[src/rtl/alu_tx_pkg.sv]
// Shared types and frame constants for the serial ALU result transmitter.
// Latency: n/a (types, constants and a pure helper function only).
// Backpressure: n/a.
package alu_tx_pkg;

  // Frame phases in transmission order; IDLE holds the line high between frames.
  typedef enum logic [2:0] {
    IDLE   = 3'd0,
    START  = 3'd1,
    SEL    = 3'd2,
    DATA   = 3'd3,
    PARITY = 3'd4,
    STOP   = 3'd5
  } tx_state_e;

  localparam int   FRAME_BITS = 14;
  localparam int   SEL_W      = 3;
  localparam logic START_BIT  = 1'b0;
  localparam logic STOP_BIT   = 1'b1;

  // Line level driven while in a given phase. Payload phases send the current
  // shift-register LSB; the parity phase sends the precomputed parity bit.
  function automatic logic line_level(input tx_state_e st,
                                      input logic      payload_bit,
                                      input logic      parity_bit);
    logic lvl;
    lvl = STOP_BIT;
    case (st)
      START:     lvl = START_BIT;
      SEL, DATA: lvl = payload_bit;
      PARITY:    lvl = parity_bit;
      default:   lvl = STOP_BIT;  // IDLE and STOP both hold the line high
    endcase
    return lvl;
  endfunction

endpackage

[src/rtl/alu_result_tx_if.sv]
// Valid/ready request bus carrying one ALU result and its operation select.
// Latency: n/a (wires only).
// Backpressure: source holds in_valid/in_data/in_sel until it sees in_ready.
interface alu_result_tx_if
  import alu_tx_pkg::*;
#(
  parameter int DATA_W = 8
) ();

  logic              in_valid;
  logic              in_ready;
  logic [DATA_W-1:0] in_data;
  logic [SEL_W-1:0]  in_sel;

  modport master (
    output in_valid,
    output in_data,
    output in_sel,
    input  in_ready
  );

  modport slave (
    input  in_valid,
    input  in_data,
    input  in_sel,
    output in_ready
  );

endinterface

[src/rtl/alu_tx_bit_timer.sv]
// Bit-period counter: counts 0..CLKS_PER_BIT-1 and wraps at each bit boundary.
// Latency: bit_end is high on the last cycle of every CLKS_PER_BIT-cycle bit.
// Backpressure: none; clear holds the count at 0 (used while the line is idle).
module alu_tx_bit_timer #(
  parameter int unsigned CLKS_PER_BIT = 4
) (
  input  logic clk,
  input  logic rst,
  input  logic clear,
  output logic bit_end,
  output logic bit_end_next
);

  localparam logic [7:0] LAST = 8'(CLKS_PER_BIT - 1);

  logic [7:0] cnt_q;
  logic [7:0] cnt_d;

  assign bit_end = (cnt_q == LAST);

  // bit_end_next lets the parent register outputs that must line up with bit_end.
  assign bit_end_next = (cnt_d == LAST);

  // Next count: reload 0 on a bit boundary or while cleared, otherwise advance.
  always_comb begin
    cnt_d = cnt_q + 8'd1;
    if (clear || bit_end) begin
      cnt_d = '0;
    end
  end

  // Count register.
  always_ff @(posedge clk) begin
    if (rst) begin
      cnt_q <= '0;
    end else begin
      cnt_q <= cnt_d;
    end
  end

endmodule

[src/rtl/alu_result_tx.sv]
// Serialises {sel, data} LSB-first as start, 3 sel, 8 data, even parity, stop.
// Latency: start bit on the line the cycle after the accepting edge; 14*CLKS_PER_BIT-cycle frame.
// Backpressure: in_ready only while idle and out of reset; at most one frame in flight.
module alu_result_tx
  import alu_tx_pkg::*;
#(
  parameter int unsigned CLKS_PER_BIT = 4,
  parameter int          DATA_W       = 8
) (
  input  logic            clk,
  input  logic            rst,
  alu_result_tx_if.slave  in_if,
  output logic            tx_out,
  output logic            tx_busy,
  output logic            frame_done
);

  localparam int SHIFT_W = SEL_W + DATA_W;
  // Wide enough to index any position in the frame; only 0..DATA_W-1 is used.
  localparam int IDX_W   = $clog2(FRAME_BITS);

  tx_state_e          state_q, state_d;
  logic [SHIFT_W-1:0] shreg_q, shreg_d;
  logic               parity_q, parity_d;
  logic [IDX_W-1:0]   bit_idx_q, bit_idx_d;
  logic               tx_out_q, tx_out_d;
  logic               tx_busy_q, tx_busy_d;
  logic               frame_done_q, frame_done_d;

  logic               bit_end;
  logic               bit_end_next;
  logic               timer_clear;
  logic               xfer;
  logic [SHIFT_W-1:0] capture_dat;

  // Ready is gated by rst directly so nothing is accepted during a reset cycle.
  assign in_if.in_ready = (state_q == IDLE) && !rst;
  assign xfer           = in_if.in_valid && in_if.in_ready;

  // sel sits in the low bits so it leaves the shift register first.
  assign capture_dat    = {in_if.in_data, in_if.in_sel};

  // Keep the period counter at 0 while idle so a frame starts on a fresh bit.
  assign timer_clear    = (state_q == IDLE);

  alu_tx_bit_timer #(
    .CLKS_PER_BIT (CLKS_PER_BIT)
  ) u_bit_timer (
    .clk          (clk),
    .rst          (rst),
    .clear        (timer_clear),
    .bit_end      (bit_end),
    .bit_end_next (bit_end_next)
  );

  // Frame sequencing, payload shifting and next values of the registered outputs.
  always_comb begin
    state_d   = state_q;
    shreg_d   = shreg_q;
    parity_d  = parity_q;
    bit_idx_d = bit_idx_q;

    case (state_q)
      IDLE: begin
        if (xfer) begin
          state_d   = START;
          shreg_d   = capture_dat;
          parity_d  = ^capture_dat;
          bit_idx_d = '0;
        end
      end
      START: begin
        if (bit_end) begin
          state_d   = SEL;
          bit_idx_d = '0;
        end
      end
      SEL: begin
        if (bit_end) begin
          shreg_d = shreg_q >> 1;
          if (bit_idx_q == IDX_W'(SEL_W - 1)) begin
            state_d   = DATA;
            bit_idx_d = '0;
          end else begin
            bit_idx_d = bit_idx_q + 1'b1;
          end
        end
      end
      DATA: begin
        if (bit_end) begin
          shreg_d = shreg_q >> 1;
          if (bit_idx_q == IDX_W'(DATA_W - 1)) begin
            state_d   = PARITY;
            bit_idx_d = '0;
          end else begin
            bit_idx_d = bit_idx_q + 1'b1;
          end
        end
      end
      PARITY: begin
        if (bit_end) begin
          state_d = STOP;
        end
      end
      STOP: begin
        if (bit_end) begin
          state_d = IDLE;
        end
      end
      default: begin
        state_d = IDLE;
      end
    endcase

    // Outputs are computed from next-state values so the flops present them
    // in the same cycle the FSM enters the corresponding phase.
    tx_out_d     = line_level(state_d, shreg_d[0], parity_d);
    tx_busy_d    = (state_d != IDLE);
    frame_done_d = (state_d == STOP) && bit_end_next;
  end

  // State, payload and output registers; reset abandons any frame in flight.
  always_ff @(posedge clk) begin
    if (rst) begin
      state_q      <= IDLE;
      shreg_q      <= '0;
      parity_q     <= 1'b0;
      bit_idx_q    <= '0;
      tx_out_q     <= 1'b1;
      tx_busy_q    <= 1'b0;
      frame_done_q <= 1'b0;
    end else begin
      state_q      <= state_d;
      shreg_q      <= shreg_d;
      parity_q     <= parity_d;
      bit_idx_q    <= bit_idx_d;
      tx_out_q     <= tx_out_d;
      tx_busy_q    <= tx_busy_d;
      frame_done_q <= frame_done_d;
    end
  end

  assign tx_out     = tx_out_q;
  assign tx_busy    = tx_busy_q;
  assign frame_done = frame_done_q;

endmodule

[src/flat_wrapper.sv]
// flat-port wrapper written by rule: the top's interface ports become plain ports
module alu_result_tx_flat import alu_tx_pkg::*;
#(
  parameter int unsigned CLKS_PER_BIT = 4,
  parameter int          DATA_W       = 8
)
  (clk, rst, tx_out, tx_busy, frame_done, in_if_in_valid, in_if_in_data, in_if_in_sel, in_if_in_ready);
  alu_result_tx_if #(.DATA_W(DATA_W)) in_if_i ();
  input  logic clk;
  input  logic rst;
  output logic tx_out;
  output logic tx_busy;
  output logic frame_done;
  input wire logic [$bits(in_if_i.in_valid)-1:0] in_if_in_valid;
  input wire logic [$bits(in_if_i.in_data)-1:0] in_if_in_data;
  input wire logic [$bits(in_if_i.in_sel)-1:0] in_if_in_sel;
  output wire logic [$bits(in_if_i.in_ready)-1:0] in_if_in_ready;
  assign in_if_i.in_valid = in_if_in_valid;
  assign in_if_i.in_data = in_if_in_data;
  assign in_if_i.in_sel = in_if_in_sel;
  assign in_if_in_ready = in_if_i.in_ready;
  alu_result_tx #(.CLKS_PER_BIT(CLKS_PER_BIT), .DATA_W(DATA_W)) u_core (.clk(clk), .rst(rst), .in_if(in_if_i), .tx_out(tx_out), .tx_busy(tx_busy), .frame_done(frame_done));
endmodule
[config.mk]
export PLATFORM = asap7
export DESIGN_NAME = alu_result_tx_flat
export DESIGN_NICKNAME = d
export VERILOG_FILES = /design/src/rtl/alu_tx_pkg.sv /design/src/rtl/alu_result_tx_if.sv /design/src/rtl/alu_tx_bit_timer.sv /design/src/rtl/alu_result_tx.sv /design/src/flat_wrapper.sv
export SDC_FILE = /design/constraint.sdc
export NUM_CORES = 1
export LEC_CHECK = 0
export BUFFER_PORTS_ARGS = -buffer_cell BUFx2_ASAP7_75t_R
export CORE_MARGIN = 1.5
export CORE_UTILIZATION = 55
export CORNER = BC
export CTS_BUF_LIST = BUFx16f_ASAP7_75t_R
export CTS_CLUSTER_SIZE = 20
export DETAILED_ROUTE_END_ITERATION = 6
export GPL_ROUTABILITY_DRIVEN = 0
export PLACE_DENSITY = 0.8
export SLEW_MARGIN = 20
export SYNTH_ARGS = -nofsm -noshare
export SYNTH_HDL_FRONTEND = slang
export SYNTH_HIERARCHICAL = 1
export SYNTH_MINIMUM_KEEP_SIZE = 0
export SYNTH_SLANG_ARGS = --single-unit
[constraint.sdc]
# times in ps, capacitances in fF
create_clock -name clk -period 285 [get_ports clk]
set_clock_uncertainty 10 [all_clocks]
set_input_delay 14.25 -clock clk [delete_from_list [all_inputs] [get_ports clk]]
set_output_delay 14.25 -clock clk [all_outputs]
set_load 5 [all_outputs]
[asap7_excerpts/config.mk]
# Excerpt of asap7/config.mk
# The design's config.mk overrides what is set with ?=.
export DONT_USE_CELLS          = *x1p*_ASAP7* *xp*_ASAP7*
export DONT_USE_CELLS          += SDF* ICG*
export MIN_ROUTING_LAYER       ?= M2
export MIN_CLK_ROUTING_LAYER   ?= M4
export MAX_ROUTING_LAYER       ?= M7
[asap7_excerpts/tech.lef]
# Excerpt of asap7/lef/asap7_tech_1x_201209.lef
LAYER M2
  TYPE ROUTING ;
  DIRECTION HORIZONTAL ;
  WIDTH 0.018 ;
  PITCH 0.045 0.036 ;
END M2
LAYER M3
  TYPE ROUTING ;
  DIRECTION VERTICAL ;
  PITCH 0.036 ;
  WIDTH 0.018 ;
END M3
LAYER M4
  TYPE ROUTING ;
  DIRECTION HORIZONTAL ;
  PITCH 0.048 ;
  WIDTH 0.024 ;
END M4
LAYER M5
  TYPE ROUTING ;
  DIRECTION VERTICAL ;
  PITCH 0.048 ;
  WIDTH 0.024 ;
END M5
LAYER M6
  TYPE ROUTING ;
  DIRECTION HORIZONTAL ;
  PITCH 0.064 ;
  WIDTH 0.032 ;
END M6
LAYER M7
  TYPE ROUTING ;
  DIRECTION VERTICAL ;
  PITCH 0.064 ;
  WIDTH 0.032 ;
  TYPE ROUTING ;
  DIRECTION VERTICAL ;
END M7
# Excerpt of asap7/lef/asap7sc7p5t_28_R_1x_220121a.lef
SITE asap7sc7p5t
  CLASS CORE ;
  SIZE 0.054 BY 0.270 ;
END asap7sc7p5t
[asap7_excerpts/setRC.tcl]
# Excerpt of asap7/setRC.tcl
# Resistance in kohm and capacitance in fF, per um of wire. Final timing uses extracted values instead.
set_layer_rc -layer M2 -resistance 4.62311E-02 -capacitance 1.84542E-01
set_layer_rc -layer M3 -resistance 3.63251E-02 -capacitance 1.53955E-01
set_layer_rc -layer M4 -resistance 2.03083E-02 -capacitance 1.89434E-01
set_layer_rc -layer M5 -resistance 1.93005E-02 -capacitance 1.71593E-01
set_layer_rc -layer M6 -resistance 1.18619E-02 -capacitance 1.76146E-01
set_layer_rc -layer M7 -resistance 1.25311E-02 -capacitance 1.47030E-01
set_wire_rc -signal -resistance 3.23151E-02 -capacitance 1.73323E-01
set_wire_rc -clock -resistance 5.13971E-02 -capacitance 1.44549E-01
[asap7_excerpts/cells.lib]
/* Parts of the Liberty data used for synthesis and timing (excerpt, values as in the source).
   Cells: for some kinds of gate, the type with the most instances after synthesis of run 1. Some
   cells of the worst setup path after layout of run 1 are included. Some of that path's arcs have
   their delay table, with only the index points near the path's slews and loads. The other tables
   are samples, cut to their first index points. All files have the units and conditions of the
   first. Everything else is left out. */
/* asap7/lib/NLDM/asap7sc7p5t_AO_RVT_FF_nldm_211120.lib.gz */
library (asap7sc7p5t_AO_RVT_FF_nldm_211120) {
  delay_model : table_lookup;
  capacitive_load_unit (1,ff);
  leakage_power_unit : "1pW";
  time_unit : "1ps";
  voltage_unit : "1V";
  nom_temperature : 0;
  nom_voltage : 0.77;
  operating_conditions (PVT_0P77V_0C) {
    process : 1;
    temperature : 0;
    voltage : 0.77;
  }
  cell (AO32x1_ASAP7_75t_R) {
    area : 0.11664;
    leakage_power () {
      value : 81.0493;
    }
    pin (Y) {
      direction : output;
      function : "(A1 * A2 * A3) + (B1 * B2)";
      max_capacitance : 46.08;
    }
    pin (A1) {
      direction : input;
      capacitance : 0.555933;
    }
    pin (A2) {
      direction : input;
      capacitance : 0.469737;
    }
    pin (A3) {
      direction : input;
      capacitance : 0.517448;
    }
    pin (B1) {
      direction : input;
      capacitance : 0.485909;
    }
    pin (B2) {
      direction : input;
      capacitance : 0.443089;
    }
  }
}
/* asap7/lib/NLDM/asap7sc7p5t_INVBUF_RVT_FF_nldm_220122.lib.gz */
library (asap7sc7p5t_INVBUF_RVT_FF_nldm_211120) {
  lu_table_template (delay_template_7x7_x1) {
    variable_1 : input_net_transition;
    variable_2 : total_output_net_capacitance;
  }
  cell (INVx1_ASAP7_75t_R) {
    area : 0.04374;
    leakage_power () {
      value : 32.6162;
    }
    pin (Y) {
      direction : output;
      function : "!A";
      max_capacitance : 46.08;
      timing () {
        related_pin : "A";
        timing_sense : negative_unate;
        timing_type : combinational;
        cell_fall (delay_template_7x7_x1) {
          index_1 ("40, 80, 160");
          index_2 ("0.72, 1.44");
          values ( \
            "9.35102, 13.0167", \
            "11.6061, 16.525", \
            "14.0438, 20.6049" \
          );
        }
      }
    }
    pin (A) {
      direction : input;
      capacitance : 0.683716;
    }
  }
}
/* asap7/lib/NLDM/asap7sc7p5t_OA_RVT_FF_nldm_211120.lib.gz */
library (asap7sc7p5t_OA_RVT_FF_nldm_211120) {
  lu_table_template (delay_template_7x7_x1) {
    variable_1 : input_net_transition;
    variable_2 : total_output_net_capacitance;
  }
  cell (OA21x2_ASAP7_75t_R) {
    area : 0.10206;
    leakage_power () {
      value : 118.393;
    }
    pin (Y) {
      direction : output;
      function : "(A1 * B) + (A2 * B)";
      max_capacitance : 92.16;
      timing () {
        related_pin : "A1";
        timing_sense : positive_unate;
        timing_type : combinational;
        cell_rise (delay_template_7x7_x1) {
          index_1 ("10, 20, 40");
          index_2 ("1.44, 2.88, 5.76");
          values ( \
            "17.2546, 19.8084, 24.1784", \
            "20.0816, 22.6091, 26.9702", \
            "24.225, 26.8158, 31.2289" \
          );
        }
      }
    }
    pin (A1) {
      direction : input;
      capacitance : 0.618357;
    }
    pin (A2) {
      direction : input;
      capacitance : 0.64849;
    }
    pin (B) {
      direction : input;
      capacitance : 0.636321;
    }
  }
}
/* asap7/lib/NLDM/asap7sc7p5t_SIMPLE_RVT_FF_nldm_211120.lib.gz */
library (asap7sc7p5t_SIMPLE_RVT_FF_nldm_250407) {
  lu_table_template (delay_template_7x7) {
    variable_1 : input_net_transition;
    variable_2 : total_output_net_capacitance;
  }
  power_lut_template (power_template_7x7) {
    variable_1 : input_transition_time;
    variable_2 : total_output_net_capacitance;
  }
  cell (AND3x1_ASAP7_75t_R) {
    area : 0.08748;
    cell_leakage_power : 64.4823;
    leakage_power () {
      value : 64.4823;
    }
    pin (Y) {
      direction : output;
      function : "(A * B * C)";
      max_capacitance : 46.08;
      internal_power () {
        related_pin : "C";
        rise_power (power_template_7x7) {
          index_1 ("5, 10");
          index_2 ("0.72, 1.44");
          values ( \
            "0.362125, 0.371959", \
            "0.351447, 0.361175" \
          );
        }
      }
    }
    pin (A) {
      direction : input;
      capacitance : 0.653322;
    }
    pin (B) {
      direction : input;
      capacitance : 0.612447;
    }
    pin (C) {
      direction : input;
      capacitance : 0.645417;
    }
  }
  cell (OR3x1_ASAP7_75t_R) {
    area : 0.08748;
    pin (Y) {
      direction : output;
      function : "(A) + (B) + (C)";
      max_capacitance : 46.08;
      timing () {
        related_pin : "B";
        timing_sense : positive_unate;
        timing_type : combinational;
        cell_fall (delay_template_7x7) {
          index_1 ("40, 80");
          index_2 ("0.72, 1.44, 2.88");
          values ( \
            "25.9875, 28.6273, 33.0291", \
            "31.447, 34.216, 38.7115" \
          );
        }
      }
    }
    pin (A) {
      direction : input;
      capacitance : 0.653695;
    }
    pin (B) {
      direction : input;
      capacitance : 0.613187;
    }
    pin (C) {
      direction : input;
      capacitance : 0.646268;
    }
  }
}
/* asap7/lib/NLDM/asap7sc7p5t_SEQ_RVT_FF_nldm_220123.lib */
library (asap7sc7p5t_SEQ_RVT_FF_nldm_220123) {
  lu_table_template (delay_template_7x7) {
    variable_1 : input_net_transition;
    variable_2 : total_output_net_capacitance;
  }
  power_lut_template (passive_power_template_7x1) {
    variable_1 : input_transition_time;
  }
  cell (DFFHQNx1_ASAP7_75t_R) {
    area : 0.2916;
    leakage_power () {
      value : 150.698;
    }
    pin (QN) {
      direction : output;
      function : "IQN";
      max_capacitance : 46.08;
      timing () {
        related_pin : "CLK";
        timing_sense : non_unate;
        timing_type : rising_edge;
        cell_fall (delay_template_7x7) {
          index_1 ("5, 10");
          index_2 ("2.88, 5.76");
          values ( \
            "41.5655, 50.4255", \
            "43.095, 51.954" \
          );
        }
      }
    }
    pin (CLK) {
      direction : input;
      capacitance : 0.52201;
      internal_power () {
        when : "(!D * !QN)";
        fall_power (passive_power_template_7x1) {
          index_1 ("5, 10, 20");
          values ( \
            "0.729938, 0.724046, 0.718802" \
          );
        }
      }
    }
    pin (D) {
      direction : input;
      capacitance : 0.62135;
    }
    ff (IQN,IQNN) {
      clocked_on : "CLK";
      next_state : "!D";
    }
  }
}
Cells and area after synthesis of run 1, for the excerpt's cell types
- cells by type (library cell ; number ; area (um^2)):
    DFFHQNx1 ; 30 ; 8.748
    INVx1 ; 24 ; 1.050
    AND3x1 ; 17 ; 1.487
    OA21x2 ; 14 ; 1.429
    AO32x1 ; 10 ; 1.166
    OR3x1 ; 9 ; 0.787
    types not in the excerpt (30) ; 91 ; 10.804
    all cells ; 195 ; 25.471

Slew, load and delay along the final worst setup path of run 1
Loads are pin plus wire capacitance. Wire resistance can move a delay away from a plain table lookup.
- kind: register -> register
- clock arrival at the launching flip-flop: 30.5 ps
- arc by arc (library cell ; timing arc ; transitions ; wire delay to the input (ps) ; input transition (ps) ; output load (fF) ; cell delay (ps)):
    DFFHQNx1 ; CLK to QN ; rise to fall ; 0.0 ; 7.0 ; 4.87 ; 48.1
    OR2x4 ; B to Y ; fall to fall ; 0.3 ; 35.8 ; 3.80 ; 33.1
    NOR3x1 ; A to Y ; fall to rise ; 0.2 ; 12.4 ; 7.89 ; 27.1
    INVx1 ; A to Y ; rise to fall ; 1.2 ; 54.5 ; 0.71 ; 10.1
    OR3x1 ; C to Y ; fall to fall ; 0.1 ; 13.4 ; 8.83 ; 41.7
    OR3x1 ; B to Y ; fall to fall ; 0.7 ; 51.8 ; 1.90 ; 31.6
    AOI21x1 ; A2 to Y ; fall to rise ; 0.1 ; 15.6 ; 0.70 ; 9.7
    OA21x2 ; A1 to Y ; rise to rise ; 0.1 ; 17.0 ; 0.89 ; 18.3
- arrival time: 253.1 ps
- data required time: 294.7 ps
- setup slack: 41.6 ps

==> run summary, run 1 <==
The total of endpoints with negative setup slack in the final report came out at 0. The total number of vias is 1,800. The share of layout cells above drive strength 1 came out at approximately a third.

The library cells used most frequently in the layout, excluding fill and tap cells, are 30 x DFFHQNx1, 24 x INVx1, 22 x BUFx2, 17 x AND3x1, 14 x OA21x2. The slew at the pin closest to its max-slew limit is around 80 ps. The setup path with the least slack is of type reg -> reg. The layout overhead on the synthesized area is 13.8%. The final instance area is roughly 29 µm². The peak fanout along the critical path came out at 11. The synthesized design spends more area on one cell type than any other, namely DFFHQNx1. The kind of start point of the critical path is a flip-flop. The filler cell count is between 200 and 250. The root buffer cell chosen for the clock tree is BUFx16f. The logic depth of the worst register-to-register path is 7.

The per-cell routed wire length is about 1.7 µm. The maximum number of pins on one net before global-route repair came out at 17. The die covers approximately 96 µm². The all-layer global routing usage came out at 5.90%. The HPWL after detailed placement is roughly 330 µm.

Derived from the worst setup path, the maximum achievable clock frequency is about 4 GHz. The portion of the clock cycle consumed by the worst path in the final layout is between 80% and 90%. The number of warnings reported in the yosys synthesis log came out at 34. The remaining number of nets flagged by the antenna check after routing is 0. In this run the tightest slew margin relative to its limit is between 70% and 80%. In this run the vertical extent of the chip is slightly below 10 µm. In this run the worst hold path is classified as in -> reg.

The most critical setup path has its endpoint at u_core/bit_idx_q[1]. The worst register-to-register path ends at u_core/bit_idx_q[1]. After clock tree synthesis, the clock-pin slew on the worst setup and hold paths is approximately 7.0 ps. The highest ir drop seen on vdd is approximately 4.6 mV. The M3 layer wire length in the routed design is approximately 220 µm. The placed instance area is 27.0 µm². In the post-synthesis netlist, the biggest area contributors are DFFHQNx1 34%, AND3x1 5.8%, XNOR2x2 5.7%, OA21x2 5.6%, AO32x1 4.6%. The final routed DRC violation total is 0. The arrival time of the worst setup path came out at 253 ps. The final net count came out at approximately 230. The final hold violation count came out at 0. The number of gates resized after CTS was 0. Data on the critical path is required at its endpoint by about 300 ps. The number of levels the H-tree was split into came out at 2. The instance count along the most critical hold path is 3. After clock tree synthesis, the setup repair step added 0 buffers. The library cell used most frequently in the layout, excluding fill and tap cells, is DFFHQNx1. The first-iteration detailed-routing DRC count is 68. The count of boundary I/O pins came out at 18.

The number of max-slew violations in the final report is 0. The first-pass GRT wire length is around 760 µm. The number of clock buffers inserted by TritonCTS came out at 5. The number of rows in the core area is 24. The sequential cell area fraction in the yosys report is 34.3%.

The total global routing overflow came out at 0. The initial core utilization came out at 58.2%. The internal reg-to-reg setup slack came out at ~42 ps. From left edge to right edge, the die measures approximately 9.8 µm. The register area is 8.75 µm². The worst path needs 243 ps of the cycle, external delays included.

The average cell area after synthesis came out at 0.131 µm². The worst setup path is captured at a flip-flop. The reported max-cap violation count came out at 0. The number of synthesized register bits is 30. The worst slack at placement came out at 40.8 ps.

In the final routing, the length of wire on M2 measures between 150 and 200 µm. The average via count per standard cell is slightly below 7. The area fraction of the dominant cell type after synthesis is between 30 and 40%. Setup total negative slack on the finished layout was measured at 0 ps.

TritonCTS built the clock tree. The cell count after synthesis came out at 195. The number of nets handed over by synthesis was between 200 and 250. The detailed-router iteration count before antenna repair is 3. In this run the static leakage power is ~0.018 µW. Dividing total power by cell area gives a power density of roughly 16,000 mW/mm². The most critical setup path has its startpoint at u_core/u_bit_timer/cnt_q[1]. The flow ran to the end, and the final reports show no timing, DRC or antenna violations. The clock passes through at most 2 buffers. The floorplan step defined a core boundary enclosing around 44 µm². The count of unique library cells instantiated by Yosys is 36. The M4 wire length came out at around 42 µm.

Clock latency on the worst-skew pair, taken at its later pin, is approximately 31 ps. Setup repair after global routing left no endpoint under its margin. The routed design has ~440 µm of wire. The count of buffers from port buffering came out at 17. The number of clock sinks came out at 30.

Total power for the finished layout comes to 454 µW. 0 antenna diodes ended up in the layout. The number of global-route vias before repair is 1,689.

The area of combinational cells with multiple inputs came out at ~14 µm². The placed instance count came out at ~250. Across all setup checks in the final design, the least slack found is around 42 ps. Once layout is complete, the cells apart from fillers number ~260. In this run the critical register-to-register path is launched from u_core/u_bit_timer/cnt_q[1]. The area of the mapped netlist came out at around 25 µm².
what timing repair did:
action	4_1_cts	5_1_grt
setup endpoints to repair	0	0
endpoints found under the hold margin	5	0
hold buffers	5	0
registers in the layout, summed over array words and instances (netlist names):
signal and count:
u_core/tx_busy 1, u_core/u_bit_timer/cnt_q 8, u_core/tx_out 1, u_core/parity_q 1
u_core/state_q 3, u_core/frame_done 1, u_core/shreg_q 11, u_core/bit_idx_q 4
cell type report:
class                   instances  share of cell area [%]
inverters                      25                    3.87
repair buffers                 23                    5.84
well taps                      48                    4.83
clock inverters                 1                   0.201
flip-flops and latches         30                    30.2
multi-input cells             127                    49.5
clock buffers                   5                    5.53
logic make-up (layout without fill, tap and decap cells):
logic type,count (synthesis),after routing,share of synthesized area (%)
and+or+nand+nor,68,68,26.9
AOI/OAI and AO/OA,47,47,21.9
DFF,30,30,34.3
buffers and inverters,38,54,9.27
xor gates and xnor gates,12,12,7.56
worst min path at each step:
stage                startpoint           endpoint  slack (ps)
2_1_floorplan  in_if_in_data[5]  u_core/shreg_q[8]           7
3_3_place_gp   in_if_in_data[5]  u_core/shreg_q[8]          24
3_5_place_dp   in_if_in_data[5]  u_core/shreg_q[8]          24
4_1_cts         in_if_in_sel[2]  u_core/shreg_q[2]           5
5_1_grt         in_if_in_sel[2]  u_core/shreg_q[2]           5
6_report        in_if_in_sel[2]  u_core/shreg_q[2]           5
worst max-delay path, cell delays in order (launching register included):
cell and delay (ps):
DFFHQNx1 48, OR2x4 33, NOR3x1 27, INVx1 10, OR3x1 42, OR3x1 32
AOI21x1 10, OA21x2 18
metrics by stage:
step | hold WS, ps | util [%]
global placement | 23.9 | 61.6
CTS | 4.76 | 66.3
finish | 5.48 | 66.3
floorplan | 7.31 | -
global route | 4.61 | 66.3
detailed placement | 24.4 | 61.6
layer usage:
layer | track usage (%) | up-vias | share of wire, %
M1 | - | 717 | -
M2 | 12.9 | 976 | 39
M3 | 11.4 | 99 | 49
M4 | 2.75 | 8 | 9.5
M5 | 1.59 | 0 | 2.0
M6 | 0 | 0 | 0
M7 | 0 | - | 0
synth_stat cells, drive strengths merged:
master   n
DFFHQN  30
INV     25
AND3    18
OA21    14
BUF     13
AO32    10
AOI21    9
NAND2    9
OR3      9
XNOR2    9
AND2     7
AND4     7
OR4      5
NOR2     4
AO21     3
NAND3    3
OAI21    3
XOR2     3
AOI22    2
NOR3     2
OA211    2
OR2      2
AND5     1
AO211    1
AO221    1
AOI221   1
OA31     1
OR5      1
report_power, final:
part	internal, µW	switching [µW]	leakage (µW)
Clock	160	67.2	0.00166
Combinational	29.9	25.0	0.0119
Sequential	168	3.92	0.00489
Total	358	96.1	0.0184
No activity file was read; power rests on OpenSTA's default activity.
==> run 2, diff against run 1 <==
--- a/config.mk
+++ b/config.mk
@@ -6,6 +6,7 @@
 export NUM_CORES = 1
 export LEC_CHECK = 0
 export BUFFER_PORTS_ARGS = -buffer_cell BUFx2_ASAP7_75t_R
+export CORE_ASPECT_RATIO = 1.25
 export CORE_MARGIN = 1.5
 export CORE_UTILIZATION = 55
 export CORNER = BC
==> run 2 against run 1 <==
Effect of this change: critical path depth unchanged; sequential cell count is the same; die area rose by 0.26%; worst hold slack got worse by 0.50 ps; clock power hardly changed; maximum frequency is 4.7% higher; worst setup slack improved by 11 ps; utilization increased by 0.14 points; sequential share of layout area shrank 0.30 points; sequential power about the same; global-route usage grew 0.36 points; cell count increased by 3.1%.
==> run summary, run 2 (synthesized netlist as in run 1, its figures left out) <==
Setup repair after global routing left no endpoint under its margin. The top achievable clock speed was 4.30 GHz (+4.7%). For hold timing, the worst endpoint is u_core/shreg_q[6]. The end of the worst register-to-register path is u_core/tx_out. STA classifies the critical path endpoint as a flip-flop. The maximum number of pins on one net before global-route repair came out at 18 (+1). The worst hold-check slack came out at 4.98 ps (-0.501 ps). The logic depth of the worst register-to-register path came out at 7 (unchanged).

The final critical path time including I/O delays and setup came out at 232 ps (-11.0 ps). The internal reg-to-reg setup slack came out at 53 ps (+11 ps). The non-filler instance count after layout is 267 (+3.1%). The number of global-route vias before repair came out at 1,791 (+6.0%).

The hold path startpoint is in_if_in_data[3]. The register with the most flip-flops in the final layout is u_core/shreg_q. The average via count per standard cell was 6.72 (-3.4%).

The final net count came out at 227 (+0.44%). The placed instance count came out at 255 (+2.8%). The all-layer global routing usage came out at 6.25% (+0.36 points).

The power consumption is 456 µW (+0.47%). The final routed DRC violation total is 0 (unchanged). The post-route worst setup slack is 52.6 ps (+11.0 ps). The deepest clock path buffer count was 2 (unchanged). The total of endpoints with negative setup slack in the final report came out at 0 (unchanged). The leakage power summed over all cells is 0.0186 µW (+0.85%).

The count of buffers from port buffering came to 17 (unchanged). The most frequent standard cell in the layout excluding fill and tap cells is DFFHQNx1. The final wirelength is 467 µm (+5.4%). The initial core utilization came out at 57.8% (-0.46 points). The flip-flop count of the largest register after layout is 11 (unchanged). The power per standard cell area came out at 15,600 mW/mm² (-0.53%).

The number of clock buffers inserted by TritonCTS came out at 5 (unchanged). The first-iteration detailed-routing DRC count is 55 (-19%). The worst setup path is launched from a flip-flop. The share of layout cells above drive strength 1 came out at 34.7% (-0.33 points).

The total negative slack is 0 ps (unchanged). The first-pass GRT wire length is 770 µm (+1.9%). The reported max-cap violation count came out at 0 (unchanged).

The worst slack at placement came out at 51.3 ps (+10.5 ps). In this run the clock root is driven by a BUFx16f. The instance count along the most critical hold path came out at 3 (unchanged). The total number of vias came to 1,793 (-0.39%).

The die extent in y came out at 10.6 µm (+8.2%). The min-delay analysis places its worst path in the category in -> reg. The data required time at the worst endpoint was 295 ps (about the same). The peak fanout along the critical path was 17 (+6). The number of max-slew violations in the final report is 0 (unchanged). The critical path is of the reg -> reg type.

The total global routing overflow is 0 (unchanged). The number of levels the H-tree was split into came out at 2 (unchanged). The arrival time of the worst setup path is 242 ps (-11 ps). The most critical setup path has its startpoint at u_core/u_bit_timer/cnt_q[1]. The relative slew slack came out at 74.8% (-0.27 points).

The later-pin clock latency in the skew report came out at 31 ps (about the same). The number of clock sinks was 30 (unchanged). The die area came out at 96.4 µm² (+0.26%).

The layout overhead on the synthesized area came out at 14.9%. The post-CTS clock slew at the launch and capture registers of the worst setup and hold paths is 7 ps (about the same). Leaving out fill and tap cells, the most frequent cells in the layout are 30 x DFFHQNx1, 26 x INVx1, 22 x BUFx2, 17 x AND3x1, 14 x OA21x2.

The count of boundary I/O pins is 18 (unchanged). The total core area came out at 44.1 µm² (+0.80%). The per-cell routed wire length is 1.75 µm (+2.3%). The worst register-to-register path begins at u_core/u_bit_timer/cnt_q[1]. The width of the die came to 9.09 µm (-7.3%). The portion of the clock cycle consumed by the worst path in the final layout came to 81.5% (-3.9 points). The total inserted antenna cells is 0 (unchanged). The final hold violation count came out at 0 (unchanged). The remaining number of nets flagged by the antenna check after routing came to 0 (unchanged). The detailed-router iteration count before antenna repair came to 3 (unchanged).

In the final layout, the registers with the most flip-flops are u_core/shreg_q: 11 flops, u_core/u_bit_timer/cnt_q: 8 flops, u_core/bit_idx_q: 4 flops. The clock tree from TritonCTS is done. The number of rows in the core area came out at 27 (+13%).

The slew at the pin closest to its max-slew limit came to 80.6 ps (+0.869 ps). The flow ran to the end, and the final reports show no timing, DRC or antenna violations. The highest ir drop seen on vdd came to 6.06 mV (+31%). The number of gates resized after CTS is 0 (unchanged). The detailed-placement wirelength estimate came out at 342 µm (+4.0%).
-- run 2: cell count changes in the layout (fill, tap and decap cells not counted), sizes merged --
cell,delta
BUF,+1
INV,+1
-- run 2: final cells by class --
type / count / area, µm²
Clock buffer: 5 / 1.60
Inverter: 25 / 1.12
Timing Repair Buffer: 24 / 1.78
Sequential cell: 30 / 8.75
Multi-Input combinational cell: 127 / 14.4
Fill cell: 236 / 14.8
Tap cell: 54 / 1.57
Clock inverter: 2 / 0.0875
-- run 2: what timing repair did --
action / in CTS / in global routing
setup buffers: 0 / 0
hold buffers: 5 / 0
endpoints found under the hold margin: 5 / 0
-- run 2: worst max-delay path by stage --
stage / endpoint / slack, ps / cells past startpoint
after floorplan: u_core/bit_idx_q[1] / 57 / 9
after global placement: u_core/tx_out / 58 / 7
after detailed placement: u_core/tx_out / 51 / 7
after CTS: u_core/tx_out / 55 / 7
after global routing: u_core/tx_out / 47 / 7
final: u_core/tx_out / 53 / 7
-- run 2: metrics by stage --
stage	area (µm²)	utilization (%)
after floorplan	25.5	-
after global placement	27.2	61.7
after detailed placement	27.2	61.7
after CTS	29.3	66.4
after global routing	29.3	66.4
final	29.3	66.4
-- run 2: layer usage --
metal  routed length [µm]  GRT usage (%)  share of wire [%]
M7                      0              0                  0
M6                      0              0                  0
M5                     13           2.07                2.8
M4                     36           2.19                7.7
M3                    246           13.6                 53
M2                    170           12.3                 36
-- run 2: report_power, final --
part           leakage [µW]  internal, µW  switching, µW
Combinational        0.0120          29.9           25.2
Clock               0.00166           161           68.7
Sequential          0.00489           167           3.92
Total                0.0186           358           97.8
-- run 2: worst max-delay path: stages, from the launching register on --
cell and delay [ps]:
DFFHQNx1 48, OR2x4 33, NOR3x1 11, BUFx3 25, AND3x1 28, AO221x1 21
OA211x2 22, AO211x2 22
==> run 3, diff against run 2 <==
==> constraint.sdc (replaced) <==
# times in ps, capacitances in fF
create_clock -name clk -period 240 [get_ports clk]
set_clock_uncertainty 10 [all_clocks]
set_input_delay 12 -clock clk [delete_from_list [all_inputs] [get_ports clk]]
set_output_delay 12 -clock clk [all_outputs]
set_load 5 [all_outputs]
==> run 3 against run 2 <==
Effect of this change: combinational power is 25% higher; clock-buffer cell count is the same; sequential share of layout area is 0.68 points lower; global-route usage is 0.20 points higher; sequential cell count stayed put; register-to-register slack got worse by 37 ps; via count increased by 3.0%; clock power up 22%; utilization increased by 1.6 points; wire length grew 1.9%; cell area grew 2.3%; critical path depth unchanged; largest power group unchanged; highest routed layer unchanged.
==> run summary, run 3 (synthesized netlist as in run 1, its figures left out) <==
The total global routing overflow came out at 0 (unchanged). The maximum number of pins on one net before global-route repair came to 17 (-1). The largest registers in the layout are u_core/shreg_q: 11 flops, u_core/u_bit_timer/cnt_q: 8 flops, u_core/bit_idx_q: 4 flops. Setup repair after global routing left no endpoint under its margin. The final routed DRC violation total is 0 (unchanged). The final wirelength came out at 476 µm (+1.9%).

The die area came out at 96.4 µm² (unchanged). The kind of start point of the critical path is a flip-flop. STA classifies the critical path endpoint as a flip-flop. The initial core utilization is 57.8% (unchanged).

The data required time at the worst endpoint came out at 248 ps (-47 ps). The M3 layer wire length in the routed design came out at 242 µm (-1.6%). The first-pass GRT wire length is 796 µm (+3.4%). The die extent in y came out at 10.6 µm (unchanged). The flow ran to the end, and the final reports show no timing, DRC or antenna violations.

The class of the most critical hold timing path is in -> reg. The total routed wire length on the M2 layer is 180 µm (+5.9%). The final critical path time including I/O delays and setup is 224 ps (-8.05 ps).

The final hold violation count is 0 (unchanged). The register area was 8.75 µm² (unchanged). The remaining number of nets flagged by the antenna check after routing is 0 (unchanged). The count of boundary I/O pins came to 18 (unchanged).

The number of global-route vias before repair came out at 1,728 (-3.5%). The clock tree from TritonCTS is done. The count of buffers from port buffering came out at 17 (unchanged). The deepest clock path buffer count is 2 (unchanged). The average via count per standard cell was 6.71 (about the same).

The cell at the root of the clock tree is BUFx16f. The share of layout cells above drive strength 1 came out at 37.6% (+2.8 points). The number of levels the H-tree was split into is 2 (unchanged). The per-cell routed wire length is 1.73 µm (-1.0%). The area of combinational cells with multiple inputs was 14.4 µm² (unchanged). The later-pin clock latency in the skew report is 31 ps (about the same).

The filler cell count is 216 (-8.5%). The final instance area came out at 30.0 µm² (+2.3%). The number of max-slew violations in the final report came out at 0 (unchanged). The M4 wire length is 39 µm (+8.3%).

The layout overhead on the synthesized area is 17.6%. The leakage power summed over all cells is 0.0195 µW (+5.1%). The number of clock sinks is 30 (unchanged). The most frequent standard cell in the layout excluding fill and tap cells is DFFHQNx1. The number of clock buffers inserted by TritonCTS came out at 5 (unchanged). The all-layer global routing usage came out at 6.45% (+0.20 points). The cts-stage hold buffer count is 5 (unchanged). The relative slew slack came out at 75.7% (+0.90 points).

The highest ir drop seen on vdd came out at 4.36 mV (-28%). The worst hold-check slack came to 2.34 ps (-2.63 ps). The reported max-cap violation count came out at 0 (unchanged). The arrival time of the worst setup path is 232 ps (-10 ps). The power per standard cell area came out at 18,400 mW/mm² (+18%). The final net count is 234 (+3.1%). The total core area came out at 44.1 µm² (unchanged). The total inserted antenna cells came out at 0 (unchanged).

The total of endpoints with negative setup slack in the final report came to 0 (unchanged). The detailed-placement wirelength estimate came out at 346 µm (+1.2%). The top cell types in the final layout, fill and taps aside, are 30 x DFFHQNx1, 25 x INVx1, 22 x BUFx2, 17 x AND3x1, 14 x OA21x2. The peak fanout along the critical path came out at 8 (-9). The total number of vias came out at 1,846 (+3.0%). In this run the top signal layer used is M5. The number of setup buffers added after CTS is 0 (unchanged). The top achievable clock speed came to 4.46 GHz (+3.6%). The placed instance area is 27.8 µm² (+2.2%). Ranked by flip-flop count, first place goes to u_core/shreg_q.

The portion of the clock cycle consumed by the worst path in the final layout is 93.5% (+12 points). The power consumption is 550 µW (+21%). The detailed-router iteration count before antenna repair is 2 (-1). The width of the die came out at 9.09 µm (unchanged). The internal reg-to-reg setup slack was 16 ps (-37 ps).

The post-CTS clock slew at the launch and capture registers of the worst setup and hold paths came out at 7 ps (about the same). The startpoint-to-endpoint class of the critical path is reg -> reg. The number of gates resized after CTS is 0 (unchanged). The total negative slack was 0 ps (unchanged).

The final cell utilization of the core is 68.0% (+1.6 points). The first-iteration detailed-routing DRC count is 71 (+29%). The flip-flop count of the largest register after layout came to 11 (unchanged). The number of rows in the core area came out at 27 (unchanged).

The slew at the pin closest to its max-slew limit came out at 77.7 ps (-2.87 ps).
==> run 3: worst max-delay path, stage by stage, from the launching register on <==
cell	delay, ps
DFFHQNx1	49
NAND3x1	18
NOR3x1	28
INVx1	11
OR3x1	33
BUFx3	22
OR4x1	29
AOI21x1	9
==> run 3: final timing paths <==
path,from,endpoint,depth (start not counted)
setup / recovery,u_core/u_bit_timer/cnt_q[2],u_core/bit_idx_q[2],7
hold reg to reg,u_core/parity_q,u_core/parity_q,2
setup reg to reg,u_core/u_bit_timer/cnt_q[2],u_core/bit_idx_q[2],7
hold / removal,in_if_in_data[3],u_core/shreg_q[6],3
==> run 3: metrics by stage <==
| stage | setup slack [ps] | instances |
|---|---|---|
| global route | 8.46 | 275 |
| CTS | 16.5 | 275 |
| finish | 15.7 | 275 |
| floorplan | 11.9 | 195 |
| global placement | 23.2 | 262 |
| detailed placement | 19.6 | 262 |
==> run 3: per-layer routing <==
metal  global-route usage, %  vias up
M1                         -      735
M2                      14.2      999
M3                      12.7      102
M4                      2.19       10
M5                      2.24        0
M6                         0        0
M7                         0        -
==> run 3: cell type report <==
type                       instances  area share, %
multi-input combinational        127           47.9
sequential                        30           29.2
timing repair buffer              31           7.98
clock buffer                       5           5.35
tap                               54           5.26
inverter                          25           3.75
clock inverter                     3          0.535
==> run 3: power breakdown <==
group | internal, µW | switching (µW)
Clock | 192 | 86.7
Sequential | 199 | 3.19
Combinational | 37.3 | 31.8
